File: config.mk
export PLATFORM = ihp-sg13g2
export DESIGN_NAME = program_loader
export DESIGN_NICKNAME = d
export VERILOG_FILES = /design/src/rtl/program_loader.sv
export SDC_FILE = /design/constraint.sdc
export NUM_CORES = 1
export LEC_CHECK = 0
export ABC_AREA = 1
export BUFFER_PORTS_ARGS = -buffer_cell sg13g2_buf_2
export CORE_ASPECT_RATIO = 0.6
export CORE_MARGIN = 30
export CORE_UTILIZATION = 45
export DETAILED_ROUTE_END_ITERATION = 6
export GPL_ROUTABILITY_DRIVEN = 0
export PLACE_DENSITY = 0.66
export SYNTH_ARGS = -nofsm -noshare
export SYNTH_HDL_FRONTEND = slang
export SYNTH_SLANG_ARGS = --single-unit
File: constraint.sdc
create_clock -name clk -period 2.8 [get_ports clk]
set_input_delay 0.56 -clock clk [delete_from_list [all_inputs] [get_ports clk]]
set_output_delay 0.56 -clock clk [all_outputs]
set_load 0.02 [all_outputs]
File: src/rtl/program_loader.sv
// Program loader: receives a framed byte stream (A5, N, N data bytes[, checksum]) and writes it into program RAM.
// Latency: each accepted data byte is written one cycle after the transfer; the CPU restart pulse comes one cycle after the last byte.
// Backpressure: in_ready is low only during the single RELEASE cycle and while rst is high. Optional checksum byte: LOADER_CHECKSUM_EN.
module program_loader #(
  parameter int ADDR_W         = 4,
  parameter int TIMEOUT_CYCLES = 13500000
) (
  input  logic              clk,
  input  logic              rst,
  input  logic              in_valid,
  input  logic [7:0]        in_data,
  output logic              in_ready,
  output logic              mem_we,
  output logic [ADDR_W-1:0] mem_addr,
  output logic [7:0]        mem_wdata,
  output logic              cpu_halt,
  output logic              cpu_restart,
  output logic              load_done,
  output logic              load_error
);

  localparam int DEPTH = 1 << ADDR_W;
  // Counter and length need one extra bit so that N = 2**ADDR_W is representable.
  localparam int CW    = ADDR_W + 1;
  localparam int TW    = $clog2(TIMEOUT_CYCLES + 1);

  typedef enum logic [2:0] {
    IDLE,
    LEN,
    DATA,
`ifdef LOADER_CHECKSUM_EN
    CSUM,
`endif
    RELEASE
  } state_t;

  state_t          state, next_state;
  logic [CW-1:0]   cnt, len;
  logic [7:0]      sum;
  logic [TW-1:0]   timer;

  logic xfer, timed, timeout_hit;
  logic start, take_len, wr, finish, err;

  assign in_ready    = !rst && (state != RELEASE);
  assign xfer        = in_valid && in_ready;
`ifdef LOADER_CHECKSUM_EN
  assign timed       = (state == LEN) || (state == DATA) || (state == CSUM);
`else
  assign timed       = (state == LEN) || (state == DATA);
`endif
  assign timeout_hit = timed && !xfer && (timer == TW'(TIMEOUT_CYCLES - 1));

  // Next-state and per-cycle action decode.
  always_comb begin
    next_state = state;
    start      = 1'b0;
    take_len   = 1'b0;
    wr         = 1'b0;
    finish     = 1'b0;
    err        = 1'b0;
    case (state)
      IDLE: begin
        // Anything other than the sync byte is silently dropped.
        if (xfer && in_data == 8'hA5) begin
          next_state = LEN;
          start      = 1'b1;
        end
      end
      LEN: begin
        if (xfer) begin
          if (in_data != 8'd0 && {24'd0, in_data} <= 32'(DEPTH)) begin
            next_state = DATA;
            take_len   = 1'b1;
          end else begin
            next_state = IDLE;
            err        = 1'b1;
          end
        end
      end
      DATA: begin
        // 0xA5 here is plain payload; there is no resync mid-frame.
        if (xfer) begin
          wr = 1'b1;
          if (cnt + CW'(1) == len) begin
`ifdef LOADER_CHECKSUM_EN
            next_state = CSUM;
`else
            next_state = RELEASE;
            finish     = 1'b1;
`endif
          end
        end
      end
`ifdef LOADER_CHECKSUM_EN
      CSUM: begin
        if (xfer) begin
          if (in_data == sum) begin
            next_state = RELEASE;
            finish     = 1'b1;
          end else begin
            next_state = IDLE;
            err        = 1'b1;
          end
        end
      end
`endif
      RELEASE: next_state = IDLE;
      default: next_state = IDLE;
    endcase
    if (timeout_hit) begin
      next_state = IDLE;
      err        = 1'b1;
    end
  end

  // State register.
  always_ff @(posedge clk) begin
    if (rst) state <= IDLE;
    else     state <= next_state;
  end

  // Datapath, RAM write port, CPU control and sticky status.
  always_ff @(posedge clk) begin
    if (rst) begin
      mem_we      <= 1'b0;
      mem_addr    <= '0;
      mem_wdata   <= 8'd0;
      cpu_halt    <= 1'b0;
      cpu_restart <= 1'b0;
      load_done   <= 1'b0;
      load_error  <= 1'b0;
      cnt         <= '0;
      len         <= '0;
      sum         <= 8'd0;
      timer       <= '0;
    end else begin
      mem_we      <= wr;
      cpu_restart <= finish;
      if (take_len) begin
        len <= CW'(in_data);
        cnt <= '0;
        sum <= 8'd0;
      end
      if (wr) begin
        mem_addr  <= cnt[ADDR_W-1:0];
        mem_wdata <= in_data;
        cnt       <= cnt + CW'(1);
        sum       <= sum + in_data;
      end
      if (start) begin
        cpu_halt   <= 1'b1;
        load_done  <= 1'b0;
        load_error <= 1'b0;
      end
      if (finish) begin
        cpu_halt  <= 1'b0;
        load_done <= 1'b1;
      end
      // On error the CPU stays halted: RAM may hold a partial image.
      if (err) load_error <= 1'b1;
      if (xfer || !timed) timer <= '0;
      else                timer <= timer + TW'(1);
    end
  end

endmodule

* Word-level counts from Yosys, hierarchy flattened
Index checks and enable logic that the tools add are counted. Widths: inputs -> output; s select.
Cells by class: $add $sub $neg 2, mux-type cells 25, eq/ne operators 10, reduce and logical (&&, ||, !) cells 20, magnitude comparators 1
Operators with widths (number):
- $add 24x1->24 const B | 1
- $eq 24x24->1 const B | 1
- $mux 1 | 17
- $mux 3 | 4
- $mux 5 | 2
- $pmux 3 s3 | 1
- $eq 8x8->1 const B | 1
- $le 8x5->1 const B | 1
- $reduce_bool 8->1 | 1
- $logic_and 1x1->1 | 6
- $ne 2x2->1 const B | 3
- $reduce_bool 2->1 | 3
- $reduce_or 2->1 | 3
- $add 5x1->5 const B | 1
- $eq 5x5->1 | 1
- $reduce_and 4->1 | 1
- $eq 3x1->1 const B | 1
- $eq 3x2->1 const B | 1
- $logic_not 1->1 | 3
- $logic_not 3->1 | 1
- $ne 3x2->1 const B | 1
- $logic_or 1x1->1 | 2
- $mux 2 | 1
- $ne 2x1->1 const B | 1
Word-level totals: bits of input ports 11, word-level logic and storage cells 69, register bits after elaboration 54, output and inout port bits 18

* Logic depth before layout (Yosys ltp)
Gate-level depths: netlist of run 1.
depth after elaboration 8, gate-level depth with buffers 11, gate-level depth less buffers 11

* Least setup slack after synthesis of run 1
OpenSTA, ideal clock, no wires.
path kind input port to flip-flop, from input port rst, to register cnt[4], path buffers 3, setup time 0.126 ns, path slack 1.033 ns, data arrival time 1.642 ns, stages 10, data required time 2.674 ns, cell sequence buf_1 > nor2_1 > nand2_1 > inv_1 > nand3_1 > buf_1 > inv_1 > buf_1 > nand2b_1 > a21oi_1
Between the ends: word-level cells in the longest chain between the ends 6, elaborated cells between the ends (all ways) 9, those cells by class 5 x mux; 4 x reduce/logical
Ends and longest elaborated chain:
- from (decl) | RTL line 9 | input logic rst,
- $logic_not 1->1 * | RTL line 45 | assign in_ready = !rst && (state != RELEASE);
- $logic_and 1x1->1 * | RTL line 45
- via in_ready | RTL line 12 | output logic in_ready,
- $logic_and 1x1->1 * | RTL line 46 | assign xfer = in_valid && in_ready;
- $mux 1, on equally long branches | RTL line 83, 71
- $mux 1 | RTL line 62 | case (state)
- $mux 5 / $reduce_bool 2->1 (equally long branches)
- to (signal assigned) | RTL line 148 | cnt <= cnt + CW'(1);
- to (decl) | RTL line 38 | logic [CW-1:0] cnt, len;
The timed path passes the listed nets; every way through them passes the cells marked *. A chain may end at the register's enable or synchronous reset.

* Worst setup path after layout of run 1
from register timer[0], to register timer[23]
Between the ends: word-level cells in the longest chain between the ends 1
Ends and longest elaborated chain:
- from (decl) | RTL line 40 | logic [TW-1:0] timer;
- from (signal assigned) | RTL line 163 | else timer <= timer + TW'(1);
- $add 24x1->24 | RTL line 163
Every way passes these cells.

==> impl_metrics.toml, run 1 <==
[global_routing]
grt_max_degree = 9
track_usage = 0.0414
antenna_found_initial = 0
gr-total-overflow = 0
grt_pass1_vias = 2122
grt_pass1_wl_mm = 12.3

[cts]
cts_tree = "done"
clk_pin_slew_worst_paths_ps = 50
cts_hold_buf = 0
numCtsBuffers = 9
h-tree-depth = 3
clockRootBuffer = "buf_4"
cts_repair_resize_count = 0
ctsLongestPathBuffers = 2
cts.sinks = 53
post-cts-setup-buffer-count = 0
clk_latency_ps = 240

[setup_path]
path_max_fanout = 5
rr_worst_depth = 9
worst_r2r_endpoint = "timer[23]"
cp.required_ps = 2920
rrSetupSlack_ps = 1050
cp_top_family = "simple AND/OR/NAND/NOR gates"
crit_buf_inv = 0
slowest_delay_ps = 220
critPathSlowestCell = "nand4_1"
cp_cell_sequence = "nand3_1 -> nor3_2 -> nand4_1 -> nor3_2 -> nand4_1 -> nor3_2 -> nand3_1 -> nand2_1 -> nor2b_2"
crit_path_end_kind = "flop"
path_class = "flop to flop"
critPathLaunchType = "flop"
r2r-start = "timer[0]"
cpMostUsedCell = "nor3_2"
crit_arrival_ps = 1870

[synth]
netlist_area_mm2 = 0.00455
yosysTopAreaCell = "dfrbpq_1"
yosys.area.top_type_share = 0.571
syn_inst = 288
postSynthAreaPerCell_um2 = 15.8
yosysSeqAreaShare = 0.571
yosys-top-cells-count = "53 x dfrbpq_1, 42 x nor2_1, 38 x inv_1, 28 x a21oi_1, 27 x nand2_1"
synth.most_common_cell = "dfrbpq_1"
synth_cell_type_count = 24
ys.flop_type = "dfrbpq_1"
ys_top_cells_by_area = "dfrbpq_1 57%, nor2_1 6.7%, a21oi_1 5.6%"
synth_warnings = 1
yosys_register_bits = 53

[timing]
final-hold-violation-count = 0
finalCriticalPeriod_ps = 1750
worstMarginPinSlew_ps = 242
fanout_violations = 0
fin_skew_ps = 4.56
setup_viol = 0
rsz0062_at_grt = "false"
slew_viol_final = 0
fin_setup_tns_ps = 0
fin_crit_sh = 0.623
fmax_ghz = 0.573
max_slew_margin = 0.903

[outcome]
outcome = "finished, final reports clean"

[floorplan]
io_pins = 29
initial_utilization = 0.466
nWellTaps = 0
die_w_um = 190
core_mm2 = 0.00976
die_area_mm2 = 0.0262
fp-row-count = 20
die_h_um = 138

[routing]
drtPass1Iterations = 4
wl_metal3_mm = 4.26
routedLengthmetal2_mm = 3.27
dr.first_iter.drc_count = 68
vias = 1953
vias_per_cell = 5.11
wl_per_cell_um = 19.8
antenna_left = 0
drcViolationCount = 0
metal4_length_um = 48
routed_wl_mm = 7.58

[power]
swShare = 0.145
powerDensity_mw_per_mm2 = 256
power.share.combinational = 0.037
max-vdd-ir-drop_mv = 1.97
pwr-share-seq = 0.756
p_leak_nw = 287
internal-power_mw = 1.17
clockPowerShare = 0.207
power.switching_mw = 0.199

[placed_design]
hpwl_mm = 6.04
portBuffers = 28
dp.cells = 370

[worst_hold_path]
hold_path_class = "flop to flop"
min_path_cells = 2
min-delay-start = "mem_addr[3]"
worst_hold_path.endpoint = "mem_addr[3]"

[layout]
nets = 392
final_cell_count_no_fill = 382
num_antenna_cells = 0
layout-drive-gt1-share = 0.113
area_growth_pct = 17.4

[run]
cap_violations = 0
==> per-layer routing <==
| layer | track usage | share of wire |
|---|---|---|
| Metal2 | 0.0807 | 0.43 |
| Metal3 | 0.0839 | 0.56 |
| Metal4 | 0 | 0.0063 |
| Metal5 | 0 | 0 |
==> metrics by stage <==
| step | power [mW] | hold WS, ps | utilization | cell area (um^2) | worst slack [ps] |
|---|---|---|---|---|---|
| after detailed placement | 1.10 | 279 | 0.532 | 5200 | 1000 |
| after floorplan | 1.08 | 259 | - | 4930 | 1030 |
| after CTS | 1.38 | 294 | 0.547 | 5340 | 1030 |
| after global routing | 1.41 | 313 | 0.547 | 5340 | 859 |
| final | 1.37 | 290 | 0.547 | 5340 | 1050 |
| after global placement | 1.10 | 273 | 0.532 | 5200 | 1010 |
==> tightest hold or removal path, delay by kind of cell, from the launching register on <==
family	cells	cell delay, ps
AO/OA/AOI/OAI	1	50
flip-flops	1	180
buffers and inverters	1	30
==> state kept, by name (all words and copies together) (netlist names) <==
| register | count |
|---|---|
| len | 5 |
| cpu_restart | 1 |
| mem_wdata | 8 |
| cnt | 5 |
| mem_we | 1 |
| cpu_halt | 1 |
| state | 2 |
| load_done | 1 |
| mem_addr | 4 |
| timer | 24 |
| load_error | 1 |
==> layout make-up <==
type / instances / area (um^2)
clock buffer: 9 / 131
timing repair buffer: 39 / 334
sequential: 53 / 2600
multi-input combinational: 186 / 1670
fill: 579 / 4420
inverter: 39 / 214
clock inverter: 3 / 16.3
tie: 53 / 385
==> power by group through the flow <==
| stage | registers (mW) | logic [mW] | clock network [mW] |
|---|---|---|---|
| detailed placement | 1.05 | 0.0501 | 0 |
| finish | 1.03 | 0.0507 | 0.282 |
| global placement | 1.05 | 0.0496 | 0 |
| global route | 1.03 | 0.0584 | 0.323 |
| floorplan | 1.05 | 0.0294 | 0 |
| CTS | 1.03 | 0.0502 | 0.293 |
==> how the worst max path moves through the flow <==
stage | startpoint | to | slack [ps] | cells past startpoint
after floorplan | rst | cnt[4] | 1030 | 10
after global placement | rst | mem_wdata[0] | 1010 | 10
after detailed placement | rst | mem_wdata[0] | 1000 | 10
after CTS | timer[0] | timer[23] | 1030 | 9
after global routing | timer[0] | timer[23] | 860 | 9
final | timer[0] | timer[23] | 1050 | 9
==> logic make-up after synthesis <==
group / after synthesis / share of synthesized area
and+or+nand+nor: 125 / 0.231
buffers and inverters: 48 / 0.0614
DFF: 53 / 0.571
AOI/OAI and AO/OA: 51 / 0.103
xor gates and xnor gates: 10 / 0.0319
other: 1 / 0.00159
==> layout by cell type, fill, tap and decap left out <==
cell type	synthesis	final
and2_1	4	4
nand2b_1	2	2
buf_4	0	9
inv_2	1	1
xor2_1	4	4
nor2_2	1	1
inv_1	38	41
nand3_1	8	8
o21ai_1	21	21
nand3b_1	1	1
nor3_2	3	3
nand2_1	27	27
buf_2	0	28
nor2b_2	1	1
buf_1	9	11
a221oi_1	1	1
xnor2_1	6	6
dfrbpq_1	53	53
nor2_1	42	42
nor2b_1	4	4
nor3_1	25	25
a21oi_1	28	28
a22oi_1	1	1
nand4_1	4	4
nor4_1	3	3
tiehi	1	53
(Power assumes the default switching activity.)
==> run 2: changes to the inputs <==
PLACE_DENSITY = 0.68   (was 0.66)
clock period = 1.4 ns   (was 2.8 ns; I/O delays follow)
==> run 2 against run 1 <==
The run now ends with setup timing unresolved. Cell area rose by 7.7%. Sequential share of layout area fell by 3.3 points. First-iteration DRC count increased by 47%. Total power up 100%. Hold slack worse by 39 ps. Register-to-register slack got worse by 1100 ps. Critical path depth increased by 4. Sequential cell count is the same. Via count grew 8.8%. Non-clock buffer count grew 31. Fmax is 17% higher. Critical path type unchanged. Largest power group unchanged.
==> impl_metrics.toml, run 2 (same netlist as run 1, synthesis figures left out) <==
[outcome]
outcome = "finished, violations left"
violations = "setup timing"

[floorplan]
fp-row-count = 20
initial_utilization = 0.466
core_mm2 = 0.00976
die_area_mm2 = 0.0262
nWellTaps = 0
die_h_um = 138
io_pins = 29
die_w_um = 190

[layout]
final_cell_mix = "53 x tiehi, 48 x dfrbpq_1, 36 x inv_1, 36 x buf_1, 35 x nor2_1"
largest_register = "timer"
area_growth_pct = 26.5
largest_reg_flops = 24
layout_commonest_cell = "tiehi"
reg_top3 = "timer: 24 flops, mem_wdata: 8 flops"
nets = 423
fillers = 547
num_antenna_cells = 0
layout-drive-gt1-share = 0.189

[routing]
vias_per_cell = 5.10
dr.first_iter.drc_count = 100
drtPass1Iterations = 4
wl_per_cell_um = 19.9
drcViolationCount = 0
routed_wl_mm = 8.29
vias = 2125
antenna_left = 0

[global_routing]
grt_use_metal2 = 0.0856
grt_max_degree = 9
antenna_found_initial = 0
grt_pass1_wl_mm = 12.9
metal4_usage = 0
grt_pass1_vias = 2213
track_usage = 0.0426
busiest_layer = "Metal2"
gr-total-overflow = 0
grt.metal3_usage = 0.0844

[cts]
cts_tree = "done"
clockRootBuffer = "buf_4"
ctsLongestPathBuffers = 2
h-tree-depth = 3
cts.sinks = 53
clk_pin_slew_worst_paths_ps = 50
clk_latency_ps = 240
numCtsBuffers = 9
cts_hold_buf = 0

[run]
cap_violations = 0

[timing]
final-hold-violation-count = 0
fin_crit_sh = 1.07
setup_slack_ps = -94.9
worstMarginPinSlew_ps = 242
max_slew_margin = 0.903
slew_viol_final = 0
fanout_violations = 0
setup_viol = 12
holdWs_ps = 251
rsz0062_at_grt = "true"
fin_setup_tns_ps = -580
fmax_ghz = 0.669
finalCriticalPeriod_ps = 1490
fin_skew_ps = 8.49

[power]
max-vdd-ir-drop_mv = 6.01
p_leak_nw = 269
powerDensity_mw_per_mm2 = 484

[placed_design]
hpwl_mm = 6.33
portBuffers = 28

[setup_path]
cp.required_ps = 1510
critPathSlowestCell = "dfrbpq_2"
crit_arrival_ps = 1610
critPathLaunchType = "flop"
crit_path_end_kind = "flop"
cp_cell_sequence = "nand3_1 -> nor3_2 -> nand4_1 -> nor3_2 -> buf_1 -> buf_2 -> nand2_2 -> nor2_2 -> inv_2 -> nor2_2 -> and2_1 -> nor2_1 -> nor3_1"
slowest_delay_ps = 200
rrSetupSlack_ps = -90
path_class = "flop to flop"
path_max_fanout = 3

[worst_hold_path]
hold_path_class = "input port to flop"
[run 2: area by class of cell]
class | instances | area, um^2 | share of cell area
Inverter | 39 | 223 | 0.0388
Timing Repair Buffer | 70 | 617 | 0.107
Clock inverter | 3 | 16.3 | 0.00284
Tie cell | 53 | 385 | 0.0668
Clock buffer | 13 | 160 | 0.0277
Sequential cell | 53 | 2610 | 0.453
Multi-Input combinational cell | 186 | 1750 | 0.304
[run 2: what timing repair did]
| item | 4_1_cts | 5_1_grt |
|---|---|---|
| resized for setup | 12 | 19 |
| setup endpoints to repair | 12 | 20 |
| pin swaps | 5 | 9 |
| setup buffers | 12 | 12 |
[run 2: worst max-delay path, delay by kind of cell (launching register included)]
family                 cells  cell delay, ps
and+or+nand+nor           10             940
buffers and inverters      3             260
DFF                        1             200
[run 2: per-layer routing]
| metal | vias to the layer above | wire (um) |
|---|---|---|
| Metal5 | - | 0 |
| Metal4 | 0 | 73 |
| Metal3 | 21 | 4350 |
| Metal2 | 924 | 3870 |
| Metal1 | 1180 | - |
[run 2: worst paths after layout]
check                from      endpoint  depth (start not counted)
max reg2reg      timer[1]     timer[16]                         13
max              timer[1]     timer[16]                         13
min            in_data[3]        len[3]                          3
min reg2reg  mem_wdata[6]  mem_wdata[6]                          2
[run 2: power by group]
part	internal, mW	switching [mW]	total, mW
sequential	2.06	0.00604	2.07
clock	0.276	0.331	0.607
combinational	0.0362	0.0749	0.111
[run 2: stage by stage]
stage	util	worst slack, ps	total power [mW]	area (um^2)	cells
floorplan	-	-59.8	2.16	4940	340
global placement	0.545	-9.34	2.20	5320	383
detailed placement	0.545	-106	2.20	5320	383
CTS	0.577	-104	2.79	5630	411
global route	0.590	-247	2.87	5760	417
finish	0.590	-94.9	2.78	5760	417
==> run 3: changes to the inputs <==
CORE_UTILIZATION = 52   (was 45)
PLACE_DENSITY = 0.77   (was 0.68)
==> run 3 against run 2 <==
The run still ends with setup timing unresolved. Sequential power is essentially flat. Critical path depth down 3. Critical endpoint is now timer[21]. Cell area decreased by 0.38%. Via count grew 1.2%. Register-to-register slack better by 20 ps. Hold slack improved by 10 ps. Wire length down 3.4%.
==> impl_metrics.toml, run 3 (same netlist as run 1, synthesis figures left out) <==
[floorplan]
core_mm2 = 0.00865
die_h_um = 132
io_pins = 29
fp-row-count = 19
nWellTaps = 0
die_w_um = 181
initial_utilization = 0.526
die_area_mm2 = 0.0239

[cts]
numCtsBuffers = 9
clockRootBuffer = "buf_4"
h-tree-depth = 3
clk_pin_slew_worst_paths_ps = 50
cts_tree = "done"
cts.sinks = 53
ctsLongestPathBuffers = 2
clk_latency_ps = 230
cts_hold_buf = 0

[layout]
nets = 427
fillers = 439
multi_input_area_mm2 = 0.00175
area_growth_pct = 26.0
layout_commonest_cell = "tiehi"
num_antenna_cells = 0
seq_area_mm2 = 0.00260
final_cell_count_no_fill = 421
largest_register = "timer"
reg_top3 = "timer: 24 flops, mem_wdata: 8 flops"
layout-drive-gt1-share = 0.178
final_cell_mix = "53 x tiehi, 49 x dfrbpq_1, 41 x buf_1"
largest_reg_flops = 24
final_util = 0.663

[routing]
drtPass1Iterations = 4
metal4_length_um = 142
vias = 2151
routedLengthmetal2_mm = 3.85
wl_per_cell_um = 19.0
wl_metal3_mm = 4.01
vias_per_cell = 5.11
routed_wl_mm = 8.01
routed.top_layer = "Metal5"
dr.first_iter.drc_count = 114
antenna_left = 0
drcViolationCount = 0

[power]
pwr-share-seq = 0.744
powerDensity_mw_per_mm2 = 484
finalPower_mw = 2.78
power.share.combinational = 0.040
internal-power_mw = 2.37
max-vdd-ir-drop_mv = 4.58
clockPowerShare = 0.216
p_leak_nw = 204
power.switching_mw = 0.403
swShare = 0.145

[worst_hold_path]
hold_path_class = "input port to flop"

[setup_path]
cp.required_ps = 1490
critPathLaunchType = "flop"
crit_arrival_ps = 1570
path_max_fanout = 4
crit_path_end_kind = "flop"
path_class = "flop to flop"

[timing]
max_slew_margin = 0.915
fin_skew_ps = 7.37
holdWs_ps = 261
rsz0062_at_grt = "true"
setup_viol = 6
fmax_ghz = 0.677
finalCriticalPeriod_ps = 1480
setup_slack_ps = -77.2
final-hold-violation-count = 0
slew_viol_final = 0
fin_crit_sh = 1.06
fanout_violations = 0
worstMarginPinSlew_ps = 213

[global_routing]
gr-total-overflow = 0
grt_max_degree = 9
antenna_found_initial = 0
track_usage = 0.0441
grt_pass1_wl_mm = 12.4
grt_pass1_vias = 2201

[placed_design]
dp.cells = 389
portBuffers = 28
hpwl_mm = 6.04
dp_slack_ps = -57.9

[outcome]
violations = "setup timing"
outcome = "finished, violations left"

[run]
cap_violations = 0
run 3: final cells by class:
cell class,count,area share
sequential,53,0.454
timing repair buffer,74,0.105
inverter,39,0.0383
clock inverter,3,0.00285
multi-input combinational,186,0.304
clock buffer,13,0.0278
tie,53,0.0671
run 3: worst paths after layout:
kind	slack, ps	from	endpoint	cells past startpoint
worst max-delay path	-80	timer[2]	timer[21]	10
worst min-delay path	260	in_data[1]	len[1]	3
worst max register to register	-80	timer[2]	timer[21]	10
worst min register to register	290	timer[19]	timer[19]	2
run 3: stage by stage:
| stage | TNS (ps) | instance area, um^2 |
|---|---|---|
| floorplan | -71.9 | 4940 |
| global placement | -147 | 5350 |
| detailed placement | -256 | 5350 |
| CTS | -174 | 5550 |
| global route | -1360 | 5730 |
| finish | -282 | 5730 |
run 3: what timing repair did:
item	in CTS	in global routing
pin swaps	0	13
endpoints found under the setup margin	8	37
gates resized for setup	2	25
setup buffers	2	15
run 3: critical path, cell delays in order (launching register included):
cell and delay [ps]:
dfrbpq_1 190, nand3_1 120, nor3_2 100, nand4_1 160
nor3_2 120, nand4_1 190, nor3_2 170, buf_1 110
buf_1 70, a21oi_1 50, nor3_1 80
run 3: metal layers:
layer / vias up / GRT usage
Metal2: 932 / 0.0936
Metal1: 1189 / -
Metal4: 2 / 0
Metal3: 28 / 0.0835
Metal5: - / 0
run 3: power by group through the flow:
stage / Combinational, mW / Clock [mW] / Sequential [mW]
2_1_floorplan: 0.0593 / 0 / 2.10
3_3_place_gp: 0.102 / 0 / 2.10
3_5_place_dp: 0.103 / 0 / 2.10
4_1_cts: 0.104 / 0.614 / 2.06
5_1_grt: 0.126 / 0.655 / 2.06
6_report: 0.111 / 0.599 / 2.07
